[src/rtl/im_load_ctrl_pkg.sv]
// Shared definitions for the instruction-memory load controller:
// FSM state encoding and the MIPS nop used to clear the memory.
package im_load_ctrl_pkg;

    // Controller states; encodings are fixed so that debug tooling can decode dbg_state.
    typedef enum logic [1:0] {
        S_CLEAR = 2'd0,
        S_RUN   = 2'd1,
        S_LOAD  = 2'd2,
        S_DONE  = 2'd3
    } state_e;

    // MIPS "sll $0,$0,0" encodes as all zeros and executes as a nop.
    localparam logic [31:0] MIPS_NOP = 32'h0000_0000;

endpackage

[src/rtl/im_load_ctrl_wptr.sv]
// Write pointer shared by the clear sweep and the program load.
// Clears to zero, increments on request, and sticks at the top address
// instead of rolling over; at_top_o flags the last word of the memory.
module im_load_ctrl_wptr
    import im_load_ctrl_pkg::*;
#(
    parameter int ADDR_W = 8
) (
    input  logic              clk,
    input  logic              reset,
    input  logic              clr_i,
    input  logic              inc_i,
    output logic [ADDR_W-1:0] ptr_o,
    output logic              at_top_o
);

    logic [ADDR_W-1:0] ptr_q;
    logic [ADDR_W-1:0] ptr_d;

    assign ptr_o    = ptr_q;
    assign at_top_o = &ptr_q;

    // Next pointer: clear wins, increment saturates at the top address.
    always_comb begin
        ptr_d = ptr_q;
        if (clr_i) begin
            ptr_d = '0;
        end else if (inc_i && !at_top_o) begin
            ptr_d = ptr_q + ADDR_W'(1);
        end
    end

    // Pointer register with synchronous reset.
    always_ff @(posedge clk) begin
        if (reset) begin
            ptr_q <= '0;
        end else begin
            ptr_q <= ptr_d;
        end
    end

endmodule

[src/rtl/im_load_ctrl.sv]
// Instruction-memory port owner: clears the memory after reset, then
// multiplexes the single port between CPU fetch and a streaming loader.
//
// Loader handshake: a word transfers on a cycle where ld_valid and ld_ready
// are both 1. ld_ready is 1 only in LOAD (and never during reset); ld_data
// and ld_last are sampled only on transfer cycles, and the word is written to
// memory in that same cycle.
//
// Optional feature: define IM_CHECKSUM_EN to add ld_csum, a running XOR of
// every accepted loader word.
module im_load_ctrl
    import im_load_ctrl_pkg::*;
#(
    parameter int                 ADDR_W     = 8,
    parameter int                 DATA_W     = 32,
    parameter logic [DATA_W-1:0]  CLEAR_WORD = DATA_W'(MIPS_NOP)
) (
    input  logic              clk,
    input  logic              reset,
    input  logic [ADDR_W-1:0] fetch_addr,
    input  logic              ld_start,
    input  logic              ld_valid,
    input  logic [DATA_W-1:0] ld_data,
    input  logic              ld_last,
    output logic              ld_ready,
    output logic [ADDR_W-1:0] mem_addr,
    output logic              mem_we,
    output logic [DATA_W-1:0] mem_wdata,
    output logic              cpu_stall,
    output logic              load_done,
    output logic              load_err,
    output logic [ADDR_W:0]   word_count,
    output logic [1:0]        dbg_state
`ifdef IM_CHECKSUM_EN
    ,
    output logic [DATA_W-1:0] ld_csum
`endif
);

    localparam int DEPTH = 2 ** ADDR_W;

    state_e            state_q;
    state_e            state_d;
    logic [ADDR_W-1:0] wptr;
    logic              at_top;
    logic              wp_clr;
    logic              wp_inc;
    logic              start_load;
    logic              accept;
    logic              set_err;
    logic [ADDR_W:0]   word_count_q;
    logic              load_err_q;

    im_load_ctrl_wptr #(
        .ADDR_W (ADDR_W)
    ) u_wptr (
        .clk      (clk),
        .reset    (reset),
        .clr_i    (wp_clr),
        .inc_i    (wp_inc),
        .ptr_o    (wptr),
        .at_top_o (at_top)
    );

    assign word_count = word_count_q;
    assign load_err   = load_err_q;
    assign dbg_state  = state_q;

    // Next state and port mux; reset overrides everything so the port is quiet while held.
    always_comb begin
        state_d    = state_q;
        wp_clr     = 1'b0;
        wp_inc     = 1'b0;
        start_load = 1'b0;
        accept     = 1'b0;
        set_err    = 1'b0;
        mem_addr   = fetch_addr;
        mem_we     = 1'b0;
        mem_wdata  = CLEAR_WORD;
        cpu_stall  = 1'b1;
        ld_ready   = 1'b0;
        load_done  = 1'b0;
        unique case (state_q)
            S_CLEAR: begin
                mem_we   = 1'b1;
                mem_addr = wptr;
                wp_inc   = 1'b1;
                if (at_top) begin
                    state_d = S_DONE;
                end
            end
            S_RUN: begin
                cpu_stall = 1'b0;
                if (ld_start) begin
                    state_d    = S_LOAD;
                    wp_clr     = 1'b1;
                    start_load = 1'b1;
                end
            end
            S_LOAD: begin
                ld_ready = 1'b1;
                mem_addr = wptr;
                if (ld_valid) begin
                    accept    = 1'b1;
                    mem_we    = 1'b1;
                    mem_wdata = ld_data;
                    wp_inc    = 1'b1;
                    if (ld_last) begin
                        state_d = S_DONE;
                    end else if (at_top) begin
                        set_err = 1'b1;
                        state_d = S_DONE;
                    end
                end
            end
            S_DONE: begin
                load_done = 1'b1;
                state_d   = S_RUN;
            end
            default: begin
                state_d = S_CLEAR;
            end
        endcase
        if (reset) begin
            state_d   = S_CLEAR;
            wp_clr    = 1'b1;
            accept    = 1'b0;
            mem_we    = 1'b0;
            ld_ready  = 1'b0;
            load_done = 1'b0;
            cpu_stall = 1'b1;
        end
    end

    // State register.
    always_ff @(posedge clk) begin
        if (reset) begin
            state_q <= S_CLEAR;
        end else begin
            state_q <= state_d;
        end
    end

    // Load status: word count saturates at DEPTH, overflow error is sticky until the next load.
    always_ff @(posedge clk) begin
        if (reset || start_load) begin
            word_count_q <= '0;
            load_err_q   <= 1'b0;
        end else begin
            if (accept && (word_count_q != (ADDR_W + 1)'(DEPTH))) begin
                word_count_q <= word_count_q + (ADDR_W + 1)'(1);
            end
            if (set_err) begin
                load_err_q <= 1'b1;
            end
        end
    end

`ifdef IM_CHECKSUM_EN
    logic [DATA_W-1:0] csum_q;

    assign ld_csum = csum_q;

    // Running XOR of accepted loader words, restarted with each load.
    always_ff @(posedge clk) begin
        if (reset || start_load) begin
            csum_q <= '0;
        end else if (accept) begin
            csum_q <= csum_q ^ ld_data;
        end
    end
`endif

endmodule
[config.mk]
export PLATFORM = asap7
export DESIGN_NAME = im_load_ctrl
export DESIGN_NICKNAME = d
export VERILOG_FILES = /design/src/rtl/im_load_ctrl_pkg.sv /design/src/rtl/im_load_ctrl_wptr.sv /design/src/rtl/im_load_ctrl.sv
export SDC_FILE = /design/constraint.sdc
export NUM_CORES = 1
export LEC_CHECK = 0
export ABC_AREA = 1
export BUFFER_PORTS_ARGS = -buffer_cell BUFx2_ASAP7_75t_R
export CORE_MARGIN = 0.5
export CORE_UTILIZATION = 51
export CORNER = WC
export DETAILED_ROUTE_END_ITERATION = 10
export GPL_TIMING_DRIVEN = 0
export PLACE_DENSITY = 0.85
export SETUP_SLACK_MARGIN = 20.0
export SLEW_MARGIN = 20
export SYNTH_ARGS = -nofsm -noshare
export SYNTH_HDL_FRONTEND = slang
export SYNTH_HIERARCHICAL = 1
export SYNTH_MINIMUM_KEEP_SIZE = 0
export SYNTH_SLANG_ARGS = --single-unit
export TNS_END_PERCENT = 1
[constraint.sdc]
# times in ps, capacitances in fF
create_clock -name clk -period 1250 [get_ports clk]
set_input_delay 0 -clock clk [delete_from_list [all_inputs] [get_ports clk]]
set_output_delay 0 -clock clk [all_outputs]
set_load 1 [all_outputs]
Yosys cells after proc, flatten, opt, wreduce, memory -nomap -nowiden
Index checks and enable logic that the tools add are counted.
{"block": "word_totals", "reg_bits": 20, "in_bits": 45, "out_inout_bits": 56, "elab_cells": 47}
{"block": "op_classes", "n_addsub": 2, "eq_ne": 6, "n_mux": 26, "n_reduce_logical": 9}
{"op": "32-bit two-way mux", "count": 2}
{"op": "1-bit two-way mux", "count": 17}
{"op": "9-bit by 1-bit adder with 9-bit output, second input constant", "count": 1}
{"op": "9-bit != test, second input constant", "count": 1}
{"op": "8-bit by 1-bit adder with 8-bit output, second input constant", "count": 1}
{"op": "2-bit two-way mux", "count": 4}
{"op": "8-bit two-way mux", "count": 1}
{"op": "2-bit one-hot mux with 4 select lines", "count": 1}
{"op": "8-bit AND reduction", "count": 1}
{"op": "2-bit equality test, second input constant", "count": 2}
{"op": "2-bit != test, second input constant", "count": 2}
{"op": "2-bit OR reduction", "count": 2}
{"op": "2-bit by 1-bit equality test with 1-bit output, second input constant", "count": 1}
{"op": "1-bit logical AND", "count": 2}
{"op": "2-bit logical NOT", "count": 1}
{"op": "1-bit one-hot mux with 2 select lines", "count": 1}
{"op": "2-bit AND reduction", "count": 1}
{"op": "1-bit logical NOT", "count": 1}
{"op": "1-bit logical OR", "count": 1}

Logic depth before layout (Yosys ltp)
Gate-level depths: netlist (run 1).
{"block": "depth", "ltp_word": 5, "ltp_mapped": 8}

Cells and area by module
Netlist (run 1), hierarchy kept.
{"mod": "im_load_ctrl", "n_inst": 1, "cells_each": 160, "area_each_um2": 16.869, "seq_area_each_um2": 3.499}
{"mod": "im_load_ctrl_wptr", "n_inst": 1, "cells_each": 58, "area_each_um2": 7.290, "seq_area_each_um2": 2.333}

Worst setup path after synthesis (run 1)
OpenSTA, ideal clock, no wires.
{"block": "synth_timing", "path_kind": "register to register", "from": "reg state_q[1], in the netlist dbg_state[1]", "to": "reg u_wptr.ptr_q[3], in the netlist u_wptr/ptr_o[3]", "setup_time_ps": 30.0, "t_arrival_ps": 403.8, "setup_slack_ps": 816.2, "path_stages_with_launch": 9, "n_path_buf": 1, "cell_sequence": "DFFHQNx1 -> INVx2 -> NOR2x1 -> NAND2x1 -> NAND2x1 -> BUFx3 -> NOR2x1 -> INVx1 -> NOR3x1"}
{"block": "synth_between", "elab_chain_len": 4, "elab_cells_between_ends": 8}
{"element": "from (decl)", "line_no": "im_load_ctrl.sv:42", "text": "state_e state_q;"}
{"element": "from (signal assigned)", "line_no": "im_load_ctrl.sv:140", "text": "state_q <= state_d;"}
{"element": "2-bit by 1-bit equality test with 1-bit output", "line_no": "im_load_ctrl.sv:83", "text": "unique case (state_q)"}
{"element": "1-bit two-way mux", "line_no": "im_load_ctrl.sv:83"}
{"element": "1-bit two-way mux", "line_no": "im_load_ctrl.sv:124", "text": "if (reset) begin"}
{"element": "net wp_clr", "line_no": "im_load_ctrl.sv:46", "text": "logic wp_clr;"}
{"element": "2-bit OR reduction (no source line)"}
{"element": "to (signal assigned)", "line_no": "im_load_ctrl_wptr.sv:38", "text": "ptr_q <= ptr_d;"}
{"element": "to (decl)", "line_no": "im_load_ctrl_wptr.sv:17", "text": "logic [ADDR_W-1:0] ptr_q;"}
The timed path passes the listed nets, and every way through them passes these cells.
A chain may end at the register's enable or synchronous reset.

Worst setup path in the final report (run 1)
{"block": "layout_timing", "from": "reg state_q[1], in the netlist dbg_state[1]", "to": "reg u_wptr.ptr_q[7], in the netlist u_wptr/ptr_o[7]"}
Same word-level chain as after synthesis.

==> run_summary.xml, run 1 <==
<?xml version="1.0" encoding="UTF-8"?>
<metrics>
  <group name="power">
    <metric name="vdd_ir_drop_max" unit="mV">0.268</metric>
    <metric name="power_density" unit="nW/um^2">813</metric>
    <metric name="power.leakage" unit="nW">499</metric>
    <metric name="totalPowerFinal" unit="uW">27.3</metric>
  </group>
  <group name="yosys">
    <metric name="ys_warn_count" unit="">33</metric>
    <metric name="yosys.cell_types.count" unit="">24</metric>
    <metric name="synthCells" unit="">218</metric>
    <metric name="post_synth_instance_area" unit="sq um">24.2</metric>
    <metric name="synth_area_leader_cell" unit="">DFFHQNx1</metric>
    <metric name="synthesized_net_count" unit="">263</metric>
    <metric name="syn_area_per_cell" unit="sq um">0.111</metric>
    <metric name="synthDominantCellAreaShare" unit="%">24.1</metric>
    <metric name="yosys-top-cells-area" unit="">DFFHQNx1, AND3x1, NAND2x1</metric>
    <metric name="synth.yosys.seq_area_share" unit="%">24.1</metric>
    <metric name="ys_ff_latch" unit="">20</metric>
  </group>
  <group name="worst_setup_path">
    <metric name="crit-reg2reg-launch" unit="">dbg_state[1]</metric>
    <metric name="critical_path_class" unit="">flip-flop to flip-flop</metric>
    <metric name="timing.critical_path.from_type" unit="">flip-flop</metric>
    <metric name="worst-endpoint-arrival" unit="ps">538</metric>
    <metric name="worstPathMaxFanout" unit="">10</metric>
    <metric name="worstSetupEndpointType" unit="">flip-flop</metric>
    <metric name="critical_path.startpoint" unit="">dbg_state[1]</metric>
    <metric name="cp.required" unit="ps">1305</metric>
  </group>
  <group name="status">
    <metric name="run_status" unit="">finished, final reports clean</metric>
  </group>
  <group name="detailed_routing">
    <metric name="total_via_count_after_detailed_routing" unit="">2164</metric>
    <metric name="routed_wl" unit="um">521</metric>
    <metric name="firstDrtPassIters" unit="">3</metric>
    <metric name="drt.antenna.violating_nets" unit="">0</metric>
    <metric name="initialDrtViolationCount" unit="">6</metric>
    <metric name="detail_route.vias_per_cell" unit="">5.74</metric>
    <metric name="drt-wirelength-per-cell" unit="um">1.38</metric>
    <metric name="drc_errors" unit="">0</metric>
  </group>
  <group name="layout">
    <metric name="post-route-cell-area" unit="sq um">33.6</metric>
    <metric name="drive_gt1_share" unit="%">47.1</metric>
    <metric name="n_antenna_cell" unit="">0</metric>
    <metric name="areaGrowthSynthToFinish" unit="%">39.1</metric>
    <metric name="final_cell_mix" unit="">BUFx2, AND3x1, INVx1</metric>
    <metric name="final_cell_count_no_fill" unit="">377</metric>
    <metric name="design.final.nets" unit="">373</metric>
    <metric name="layout.cells.most_common" unit="">BUFx2</metric>
    <metric name="postLayoutCoreUtil" unit="%">73.2</metric>
  </group>
  <group name="timing">
    <metric name="timing.hold.ws" unit="ps">9.35</metric>
    <metric name="report.final.hold_viol_count" unit="">0</metric>
    <metric name="max_freq" unit="MHz">2070</metric>
    <metric name="fin_ws" unit="ps">767</metric>
    <metric name="max-slew-margin-rel" unit="%">49.1</metric>
    <metric name="fin_crit_sh" unit="%">38.6</metric>
    <metric name="worstMarginPinSlew" unit="ps">163</metric>
    <metric name="timing_max_transition_violations_final" unit="">0</metric>
    <metric name="skew_final" unit="ps">5.95</metric>
    <metric name="grt_setup_unrepaired" unit="">no</metric>
    <metric name="final-setup-viol-count" unit="">0</metric>
    <metric name="setup-tns-final" unit="ps">0</metric>
    <metric name="fin_crit" unit="ps">483</metric>
  </group>
  <group name="placed_design">
    <metric name="placement.setup.worst_slack" unit="ps">780</metric>
    <metric name="placement.io_buffers" unit="">99</metric>
    <metric name="placed_area" unit="sq um">32.8</metric>
    <metric name="place_hpwl" unit="um">425</metric>
    <metric name="place_inst" unit="">367</metric>
    <metric name="gp_routability_congestion" unit="">0.552</metric>
  </group>
  <group name="cts">
    <metric name="cts-buffers-inserted" unit="">3</metric>
    <metric name="tritoncts" unit="">built</metric>
    <metric name="root_buffer" unit="">BUFx2</metric>
    <metric name="cts.clk_slew.worst_paths" unit="ps">56</metric>
    <metric name="cts.path.max_buffers" unit="">2</metric>
    <metric name="clk-insertion-delay-late" unit="ps">71</metric>
    <metric name="cts_max_level" unit="">1</metric>
    <metric name="clock_sink_count" unit="">20</metric>
  </group>
  <group name="global_route">
    <metric name="grt.overflow.total" unit="">0</metric>
    <metric name="vias_in_the_first_global_route" unit="">2066</metric>
    <metric name="grt_start_max_net_pins" unit="">12</metric>
    <metric name="grt_first_pass_wirelength" unit="um">824</metric>
    <metric name="gr-usage-all-layers" unit="%">10.5</metric>
  </group>
  <group name="die">
    <metric name="total_core_area" unit="sq um">45.9</metric>
    <metric name="std_cell_rows" unit="">25</metric>
    <metric name="die_footprint" unit="sq um">62.1</metric>
    <metric name="ioPinCount" unit="">101</metric>
    <metric name="die-width" unit="um">7.88</metric>
    <metric name="start_util" unit="%">52.6</metric>
    <metric name="dieHeight" unit="um">7.88</metric>
  </group>
  <group name="worst_hold_path">
    <metric name="holdCritPathClass" unit="">input port to flip-flop</metric>
    <metric name="hold_start" unit="">reset</metric>
  </group>
  <group name="job">
    <metric name="cap_viol_max_count" unit="">0</metric>
  </group>
</metrics>
final timing paths:
path	cells after the start	end	slack, ps
hold reg to reg	1	u_wptr/ptr_o[2]	86
setup reg to reg	8	u_wptr/ptr_o[7]	767
hold / removal	5	dbg_state[1]	9
setup / recovery	8	u_wptr/ptr_o[7]	767
critical path: stages (launching register included):
cell	delay [ps]
DFFHQNx1	119
INVx2	38
NOR2x1	31
NAND2x1	41
NAND2x1	27
BUFx3	53
NOR2x1	77
INVx1	51
AOI21x1	26
per-layer routing:
metal  up-vias  wire (um)  GRT usage (%)
M6           0          0              0
M2        1061        197           23.6
M7           -          0              0
M1         919          -              -
M4          29         77           2.45
M3         155        223           20.3
M5           0         22           4.42
kinds of logic (layout without fill, tap and decap cells):
group | after synthesis | after routing | share of synthesized area [%]
DFF | 20 | 20 | 24.1
and+or+nand+nor | 107 | 107 | 44.0
xor gates and xnor gates | 5 | 5 | 3.38
AOI/OAI and AO/OA | 41 | 41 | 18.6
buffers and inverters | 45 | 154 | 9.84
cell usage after synthesis (all sizes together):
cell type  instances
OA21               3
AND3              37
NAND2             22
OAI21             11
AOI211             1
AND2              12
NOR2              25
DFFHQN            20
NAND3              6
OA211              2
XOR2               5
BUF               11
AND4               2
NOR3               3
INV               34
AO21              10
AOI21             14
repair_timing:
action / CTS / global route
setup buffers: 0 / 0
hold buffers: 6 / 0
gates resized for setup: 0 / 0
endpoints found under the hold margin: 2 / 0
power breakdown:
group	switching [mW]	total, mW	internal, mW
Clock	0.00477	0.00784	0.00307
Combinational	0.00179	0.00440	0.00217
Sequential	0.000139	0.0151	0.0149
Total	0.00669	0.0273	0.0201
layout make-up:
| type | instances | area, sq um |
|---|---|---|
| repair buffers | 105 | 7.65 |
| multi-input cells | 153 | 16.0 |
| well taps | 50 | 1.46 |
| inverters | 34 | 1.56 |
| clock buffers | 4 | 0.335 |
| fillers | 274 | 12.3 |
| flip-flops and latches | 20 | 5.83 |
| plain buffers | 11 | 0.816 |
sequential cells by signal, summed over array words and instances, names as in the netlist:
name	count
dbg_state	2
load_err	1
u_wptr/ptr_o	8
word_count	9
Note: power is estimated with default switching activity, not from simulation.
==> run 2, diff against run 1 <==
Settings changed: ABC_AREA 1 to 0, CORE_UTILIZATION 51 to 45, PLACE_DENSITY 0.85 to 0.79.
Clock period 1250 ps to 490 ps, I/O delays scaled along.
==> run 2 against run 1 <==
Global-route usage fell by 0.98 points. Routed wire length down 10%. Register-to-register slack worse by 730 ps. Sequential cell count stayed put. Critical path depth unchanged. Power up 140%. Clock-buffer cell count stayed put. Area after synthesis shrank 13%. Die area decreased by 1.1%. Final cell count fell by 8.2%. Non-clock buffer count increased by 2. Critical path type unchanged. Largest cell class unchanged.
==> run_summary.xml, run 2 <==
<?xml version="1.0" encoding="UTF-8"?>
<metrics>
  <group name="status">
    <metric name="run_status" unit="">finished, final reports clean</metric>
  </group>
  <group name="layout">
    <metric name="layout.cells.most_common" unit="">BUFx2</metric>
    <metric name="final_cell_count_no_fill" unit="">346</metric>
    <metric name="post-route-cell-area" unit="sq um">30.3</metric>
    <metric name="final_cell_mix" unit="">BUFx2, AND2x2, INVx1, DFFHQNx1</metric>
    <metric name="drive_gt1_share" unit="%">63.5</metric>
    <metric name="n_antenna_cell" unit="">0</metric>
    <metric name="design.final.nets" unit="">342</metric>
    <metric name="largest_reg_flops" unit="">9</metric>
    <metric name="postLayoutCoreUtil" unit="%">66.6</metric>
    <metric name="areaGrowthSynthToFinish" unit="%">44.2</metric>
  </group>
  <group name="placed_design">
    <metric name="placement.setup.worst_slack" unit="ps">50.0</metric>
    <metric name="placed_area" unit="sq um">29.8</metric>
    <metric name="place_inst" unit="">339</metric>
    <metric name="placement.io_buffers" unit="">100</metric>
    <metric name="place_hpwl" unit="um">390</metric>
    <metric name="gp_routability_congestion" unit="">0.547</metric>
  </group>
  <group name="yosys">
    <metric name="synth_area_leader_cell" unit="">DFFHQNx1</metric>
    <metric name="synthDominantCellAreaShare" unit="%">27.7</metric>
    <metric name="post_synth_most_frequent_cells" unit="">AND2x2, INVx1, DFFHQNx1</metric>
    <metric name="synth.yosys.seq_area_share" unit="%">27.7</metric>
    <metric name="ys_async_sr_fraction" unit="%">0</metric>
    <metric name="ys_ff_latch" unit="">20</metric>
    <metric name="yosys.cell_types.count" unit="">24</metric>
    <metric name="synthMostInstantiatedCell" unit="">AND2x2</metric>
    <metric name="synthesized_net_count" unit="">234</metric>
    <metric name="yosys-top-cells-area" unit="">DFFHQNx1, AND2x2, INVx1</metric>
    <metric name="synthCells" unit="">189</metric>
    <metric name="ys_warn_count" unit="">33</metric>
    <metric name="synth_flop_cell" unit="">DFFHQNx1</metric>
    <metric name="post_synth_instance_area" unit="sq um">21.0</metric>
    <metric name="syn_area_per_cell" unit="sq um">0.111</metric>
  </group>
  <group name="worst_setup_path">
    <metric name="worstPathBufferInverterCount" unit="">4</metric>
    <metric name="worst-endpoint-arrival" unit="ps">500</metric>
    <metric name="cp.required" unit="ps">542</metric>
    <metric name="crit_path_max_incr_delay" unit="ps">120</metric>
    <metric name="worstSetupEndpointType" unit="">flip-flop</metric>
    <metric name="timing.critical_path.from_type" unit="">flip-flop</metric>
    <metric name="path_delay_family" unit="">buffers and inverters</metric>
    <metric name="critical_path_class" unit="">flip-flop to flip-flop</metric>
    <metric name="crit_chain" unit="">AND2x2 &gt; AOI21x1 &gt; BUFx2 &gt; INVx1 &gt; OR2x2 &gt; INVx1 &gt; OA211x2 &gt; BUFx2</metric>
    <metric name="worstPathMaxFanout" unit="">10</metric>
    <metric name="crit_path_top_delay_cell" unit="">DFFHQNx1</metric>
  </group>
  <group name="timing">
    <metric name="max_freq" unit="MHz">2230</metric>
    <metric name="timing.hold.ws" unit="ps">9.24</metric>
    <metric name="grt_setup_unrepaired" unit="">no</metric>
    <metric name="report.final.hold_viol_count" unit="">0</metric>
    <metric name="fin_crit" unit="ps">448</metric>
    <metric name="fin_ws" unit="ps">41.6</metric>
    <metric name="setup-tns-final" unit="ps">0</metric>
    <metric name="max-slew-margin-rel" unit="%">71.7</metric>
    <metric name="worstMarginPinSlew" unit="ps">90.7</metric>
    <metric name="final-setup-viol-count" unit="">0</metric>
    <metric name="skew_final" unit="ps">5.93</metric>
    <metric name="fin_crit_sh" unit="%">91.5</metric>
    <metric name="timing_max_transition_violations_final" unit="">0</metric>
  </group>
  <group name="cts">
    <metric name="clock_sink_count" unit="">20</metric>
    <metric name="cts_max_level" unit="">1</metric>
    <metric name="cts.clk_slew.worst_paths" unit="ps">55</metric>
    <metric name="cts.path.max_buffers" unit="">2</metric>
    <metric name="tritoncts" unit="">built</metric>
    <metric name="clk-insertion-delay-late" unit="ps">69</metric>
    <metric name="cts-buffers-inserted" unit="">3</metric>
    <metric name="root_buffer" unit="">BUFx2</metric>
    <metric name="cts_resized" unit="">0</metric>
  </group>
  <group name="job">
    <metric name="cap_viol_max_count" unit="">0</metric>
  </group>
  <group name="power">
    <metric name="totalPowerFinal" unit="uW">66.4</metric>
    <metric name="power.share.combinational" unit="%">12.6</metric>
    <metric name="power_density" unit="nW/um^2">2190</metric>
    <metric name="p_seq_share" unit="%">57.6</metric>
    <metric name="power.switching_fraction" unit="%">22.6</metric>
    <metric name="power.net_switching" unit="uW">15.0</metric>
    <metric name="vdd_ir_drop_max" unit="mV">0.813</metric>
    <metric name="power.leakage" unit="nW">516</metric>
    <metric name="power.clock.fraction" unit="%">29.8</metric>
    <metric name="cell_int_power" unit="uW">50.8</metric>
  </group>
  <group name="die">
    <metric name="total_core_area" unit="sq um">45.6</metric>
    <metric name="ioPinCount" unit="">101</metric>
    <metric name="die_footprint" unit="sq um">61.4</metric>
    <metric name="std_cell_rows" unit="">25</metric>
    <metric name="dieHeight" unit="um">7.84</metric>
    <metric name="die-width" unit="um">7.84</metric>
    <metric name="start_util" unit="%">46.2</metric>
  </group>
  <group name="detailed_routing">
    <metric name="firstDrtPassIters" unit="">4</metric>
    <metric name="drt-wirelength-per-cell" unit="um">1.36</metric>
    <metric name="drt.antenna.violating_nets" unit="">0</metric>
    <metric name="drc_errors" unit="">0</metric>
    <metric name="initialDrtViolationCount" unit="">32</metric>
    <metric name="total_via_count_after_detailed_routing" unit="">1997</metric>
    <metric name="detail_route.vias_per_cell" unit="">5.77</metric>
    <metric name="routed_wl" unit="um">469</metric>
  </group>
  <group name="global_route">
    <metric name="grt_start_max_net_pins" unit="">12</metric>
    <metric name="grt_first_pass_wirelength" unit="um">742</metric>
    <metric name="gr-usage-all-layers" unit="%">9.47</metric>
    <metric name="grt.overflow.total" unit="">0</metric>
    <metric name="vias_in_the_first_global_route" unit="">1818</metric>
  </group>
  <group name="worst_hold_path">
    <metric name="holdCritPathClass" unit="">input port to flip-flop</metric>
  </group>
</metrics>
-- run 2: cell types whose count changed after synthesis, moves of 4 or more --
cell,before,now
OR3x1,0,11
BUFx6f,0,4
NOR2x2,5,0
OA211x2,2,8
XOR2x2,4,0
NAND2x1,20,0
AND2x2,11,44
OR5x1,0,4
NAND3x1,6,0
NOR2x1,20,5
AOI21x1,14,1
INVx2,5,0
AND3x1,36,11
-- run 2: repair_timing --
action | 4_1_cts | 5_1_grt
setup buffers | 0 | 0
hold endpoints to repair | 6 | 0
hold buffers | 3 | 0
-- run 2: power groups by stage --
| stage | sequential (mW) | combinational [mW] | clock, mW |
|---|---|---|---|
| finish | 0.0382 | 0.00837 | 0.0198 |
| global route | 0.0383 | 0.00873 | 0.0209 |
| CTS | 0.0382 | 0.00841 | 0.0198 |
| detailed placement | 0.0399 | 0.00805 | 0 |
| global placement | 0.0399 | 0.00800 | 0 |
| floorplan | 0.0399 | 0.00249 | 0 |
-- run 2: area by class of cell --
cell class / instances / area (sq um)
fillers: 278 / 15.2
multi-input cells: 127 / 12.6
repair buffers: 103 / 7.51
flip-flops and latches: 20 / 5.83
well taps: 50 / 1.46
plain buffers: 15 / 1.39
inverters: 27 / 1.18
clock buffers: 4 / 0.335
-- run 2: cells by family after synthesis --
| logic type | synth area share (%) |
|---|---|
| xor+xnor | 0.762 |
| simple gates | 39.5 |
| buf+inv | 12.2 |
| flops | 27.7 |
| compound gates | 19.8 |
-- run 2: final timing paths --
kind	start	endpoint	slack (ps)	cells past startpoint
min	ld_last	load_err	9	5
max reg2reg	dbg_state[1]	u_wptr/ptr_o[1]	42	8
max	dbg_state[1]	u_wptr/ptr_o[1]	42	8
min reg2reg	load_err	load_err	101	2
-- run 2: worst reg2reg max path, stage delays in order (launching register included) --
cell and delay, ps:
DFFHQNx1 120, AND2x2 54, AOI21x1 20, BUFx2 52, INVx1 28, OR2x2 53, INVx1 34, OA211x2 44
BUFx2 26
-- run 2: layer usage --
metal	vias to the layer above	routed length (um)	track usage (%)
M4	29	73	2.46
M7	-	0	0
M6	0	0	0
M1	842	-	-
M2	980	184	22.4
M5	0	16	3.31
M3	146	194	17.9
==> run 3, diff against run 2 <==
Settings changed: CAP_MARGIN set to 0, CORE_ASPECT_RATIO set to 2.
==> run 3 against run 2 <==
Utilization up 2.3 points. Critical path depth unchanged. Clock skew up 0.39 ps. Final cell count up 5.8%. Fmax down 1.1%. Combinational power about the same. Global-route usage up 0.41 points. Power down 0.51%. Routed wire length up 6.8%. Clock-buffer cell count unchanged. Critical path type unchanged. Highest routed layer unchanged.
==> run_summary.xml, run 3 (synthesis gave the netlist of run 2 again) <==
<?xml version="1.0" encoding="UTF-8"?>
<metrics>
  <group name="cts">
    <metric name="clk-insertion-delay-late" unit="ps">69</metric>
    <metric name="clock_sink_count" unit="">20</metric>
    <metric name="cts.clk_slew.worst_paths" unit="ps">54</metric>
    <metric name="root_buffer" unit="">BUFx2</metric>
    <metric name="hold_buffers" unit="">3</metric>
    <metric name="cts_max_level" unit="">1</metric>
    <metric name="tritoncts" unit="">built</metric>
    <metric name="cts-buffers-inserted" unit="">3</metric>
    <metric name="cts_resized" unit="">0</metric>
    <metric name="cts.path.max_buffers" unit="">2</metric>
    <metric name="cts_setup_buffers" unit="">0</metric>
  </group>
  <group name="job">
    <metric name="cap_viol_max_count" unit="">0</metric>
  </group>
  <group name="layout">
    <metric name="n_antenna_cell" unit="">0</metric>
    <metric name="areaGrowthSynthToFinish" unit="%">47.0</metric>
    <metric name="drive_gt1_share" unit="%">63.5</metric>
    <metric name="layout.cells.most_common" unit="">BUFx2</metric>
    <metric name="design.final.nets" unit="">342</metric>
    <metric name="post-route-cell-area" unit="sq um">30.9</metric>
    <metric name="largest_reg_flops" unit="">9</metric>
    <metric name="final_cell_mix" unit="">BUFx2, AND2x2, INVx1, DFFHQNx1</metric>
  </group>
  <group name="die">
    <metric name="ioPinCount" unit="">101</metric>
    <metric name="std_cell_rows" unit="">35</metric>
    <metric name="dieHeight" unit="um">10.7</metric>
    <metric name="start_util" unit="%">46.9</metric>
    <metric name="die_footprint" unit="sq um">62.2</metric>
    <metric name="die-width" unit="um">5.83</metric>
    <metric name="total_core_area" unit="sq um">44.9</metric>
  </group>
  <group name="placed_design">
    <metric name="placement.io_buffers" unit="">100</metric>
    <metric name="placed_area" unit="sq um">30.4</metric>
    <metric name="place_hpwl" unit="um">427</metric>
    <metric name="gp_routability_congestion" unit="">0.553</metric>
  </group>
  <group name="power">
    <metric name="power.clock.fraction" unit="%">29.5</metric>
    <metric name="cell_int_power" unit="uW">50.8</metric>
    <metric name="power.share.combinational" unit="%">12.6</metric>
    <metric name="power.leakage" unit="nW">516</metric>
    <metric name="power.switching_fraction" unit="%">22.3</metric>
    <metric name="p_seq_share" unit="%">57.9</metric>
    <metric name="vdd_ir_drop_max" unit="mV">1.28</metric>
    <metric name="power_density" unit="nW/um^2">2140</metric>
    <metric name="power.net_switching" unit="uW">14.7</metric>
  </group>
  <group name="timing">
    <metric name="fin_crit_sh" unit="%">92.5</metric>
    <metric name="timing_max_transition_violations_final" unit="">0</metric>
    <metric name="final-setup-viol-count" unit="">0</metric>
    <metric name="max_freq" unit="MHz">2210</metric>
    <metric name="fin_crit" unit="ps">453</metric>
    <metric name="setup-tns-final" unit="ps">0</metric>
    <metric name="skew_final" unit="ps">6.32</metric>
    <metric name="report.final.hold_viol_count" unit="">0</metric>
    <metric name="max-slew-margin-rel" unit="%">70.6</metric>
    <metric name="grt_setup_unrepaired" unit="">no</metric>
    <metric name="worstMarginPinSlew" unit="ps">94.0</metric>
    <metric name="timing.hold.ws" unit="ps">9.81</metric>
  </group>
  <group name="status">
    <metric name="run_status" unit="">finished, final reports clean</metric>
  </group>
  <group name="global_route">
    <metric name="gr-usage-all-layers" unit="%">9.88</metric>
    <metric name="vias_in_the_first_global_route" unit="">1967</metric>
    <metric name="grt_first_pass_wirelength" unit="um">803</metric>
    <metric name="grt_start_max_net_pins" unit="">12</metric>
    <metric name="grt.overflow.total" unit="">0</metric>
  </group>
  <group name="detailed_routing">
    <metric name="routed_wl" unit="um">501</metric>
    <metric name="drc_errors" unit="">0</metric>
    <metric name="total_via_count_after_detailed_routing" unit="">1978</metric>
    <metric name="detail_route.vias_per_cell" unit="">5.40</metric>
    <metric name="drt-wirelength-per-cell" unit="um">1.37</metric>
    <metric name="firstDrtPassIters" unit="">3</metric>
    <metric name="drt.antenna.violating_nets" unit="">0</metric>
    <metric name="initialDrtViolationCount" unit="">33</metric>
  </group>
  <group name="worst_setup_path">
    <metric name="worstSetupEndpointType" unit="">flip-flop</metric>
    <metric name="timing.critical_path.from_type" unit="">flip-flop</metric>
    <metric name="worst-endpoint-arrival" unit="ps">504</metric>
    <metric name="critical_path_class" unit="">flip-flop to flip-flop</metric>
    <metric name="cp.required" unit="ps">541</metric>
    <metric name="worstPathMaxFanout" unit="">10</metric>
    <metric name="setup.reg_to_reg.worst_slack" unit="ps">37</metric>
  </group>
  <group name="worst_hold_path">
    <metric name="holdCritPathClass" unit="">input port to flip-flop</metric>
  </group>
</metrics>
==> run 3: cell counts in the layout (fill, tap and decap cells not counted) <==
Identical to the previous run, type by type.
==> run 3: critical path, stage by stage (launching register included) <==
cell,delay [ps]
DFFHQNx1,119
AND2x2,54
AOI21x1,20
BUFx2,53
INVx1,28
OR2x2,52
INVx1,35
OA211x2,45
BUFx2,26
==> run 3: layout make-up <==
class,count,area (sq um)
buffer,15,1.39
clock buffer,4,0.335
fill,261,14.0
inverter,27,1.18
multi-input combinational,127,12.6
sequential,20,5.83
tap,70,2.04
timing repair buffer,103,7.51
==> run 3: through the flow <==
step | std cells | setup WS (ps) | util [%] | power [mW]
after global routing | 366 | 24.2 | 68.9 | 0.0678
after detailed placement | 359 | 49.3 | 67.6 | 0.0479
after floorplan | 189 | 87.7 | - | 0.0424
after global placement | 359 | 50.3 | 67.6 | 0.0479
after CTS | 366 | 41.9 | 68.9 | 0.0666
final | 366 | 36.8 | 68.9 | 0.0660
==> run 3: worst paths after layout <==
check,startpoint,endpoint,cells after the start
worst min-delay path,ld_last,load_err,5
worst max-delay path,dbg_state[1],u_wptr/ptr_o[1],8
worst max register to register,dbg_state[1],u_wptr/ptr_o[1],8
worst min register to register,load_err,load_err,2
==> run 3: layer usage <==
layer	up-vias	track usage [%]	routed length, um
M7	-	0	0
M6	0	0	0
M5	0	3.45	34
M4	55	2.92	47
M3	135	23.3	260
M2	946	17.6	159
M1	842	-	-
==> run 3: power by group through the flow <==
stage,Combinational [mW],Sequential (mW),Clock [mW]
5_1_grt,0.00880,0.0383,0.0208
4_1_cts,0.00837,0.0382,0.0200
3_5_place_dp,0.00803,0.0399,0
6_report,0.00834,0.0382,0.0195
3_3_place_gp,0.00798,0.0399,0
2_1_floorplan,0.00249,0.0399,0
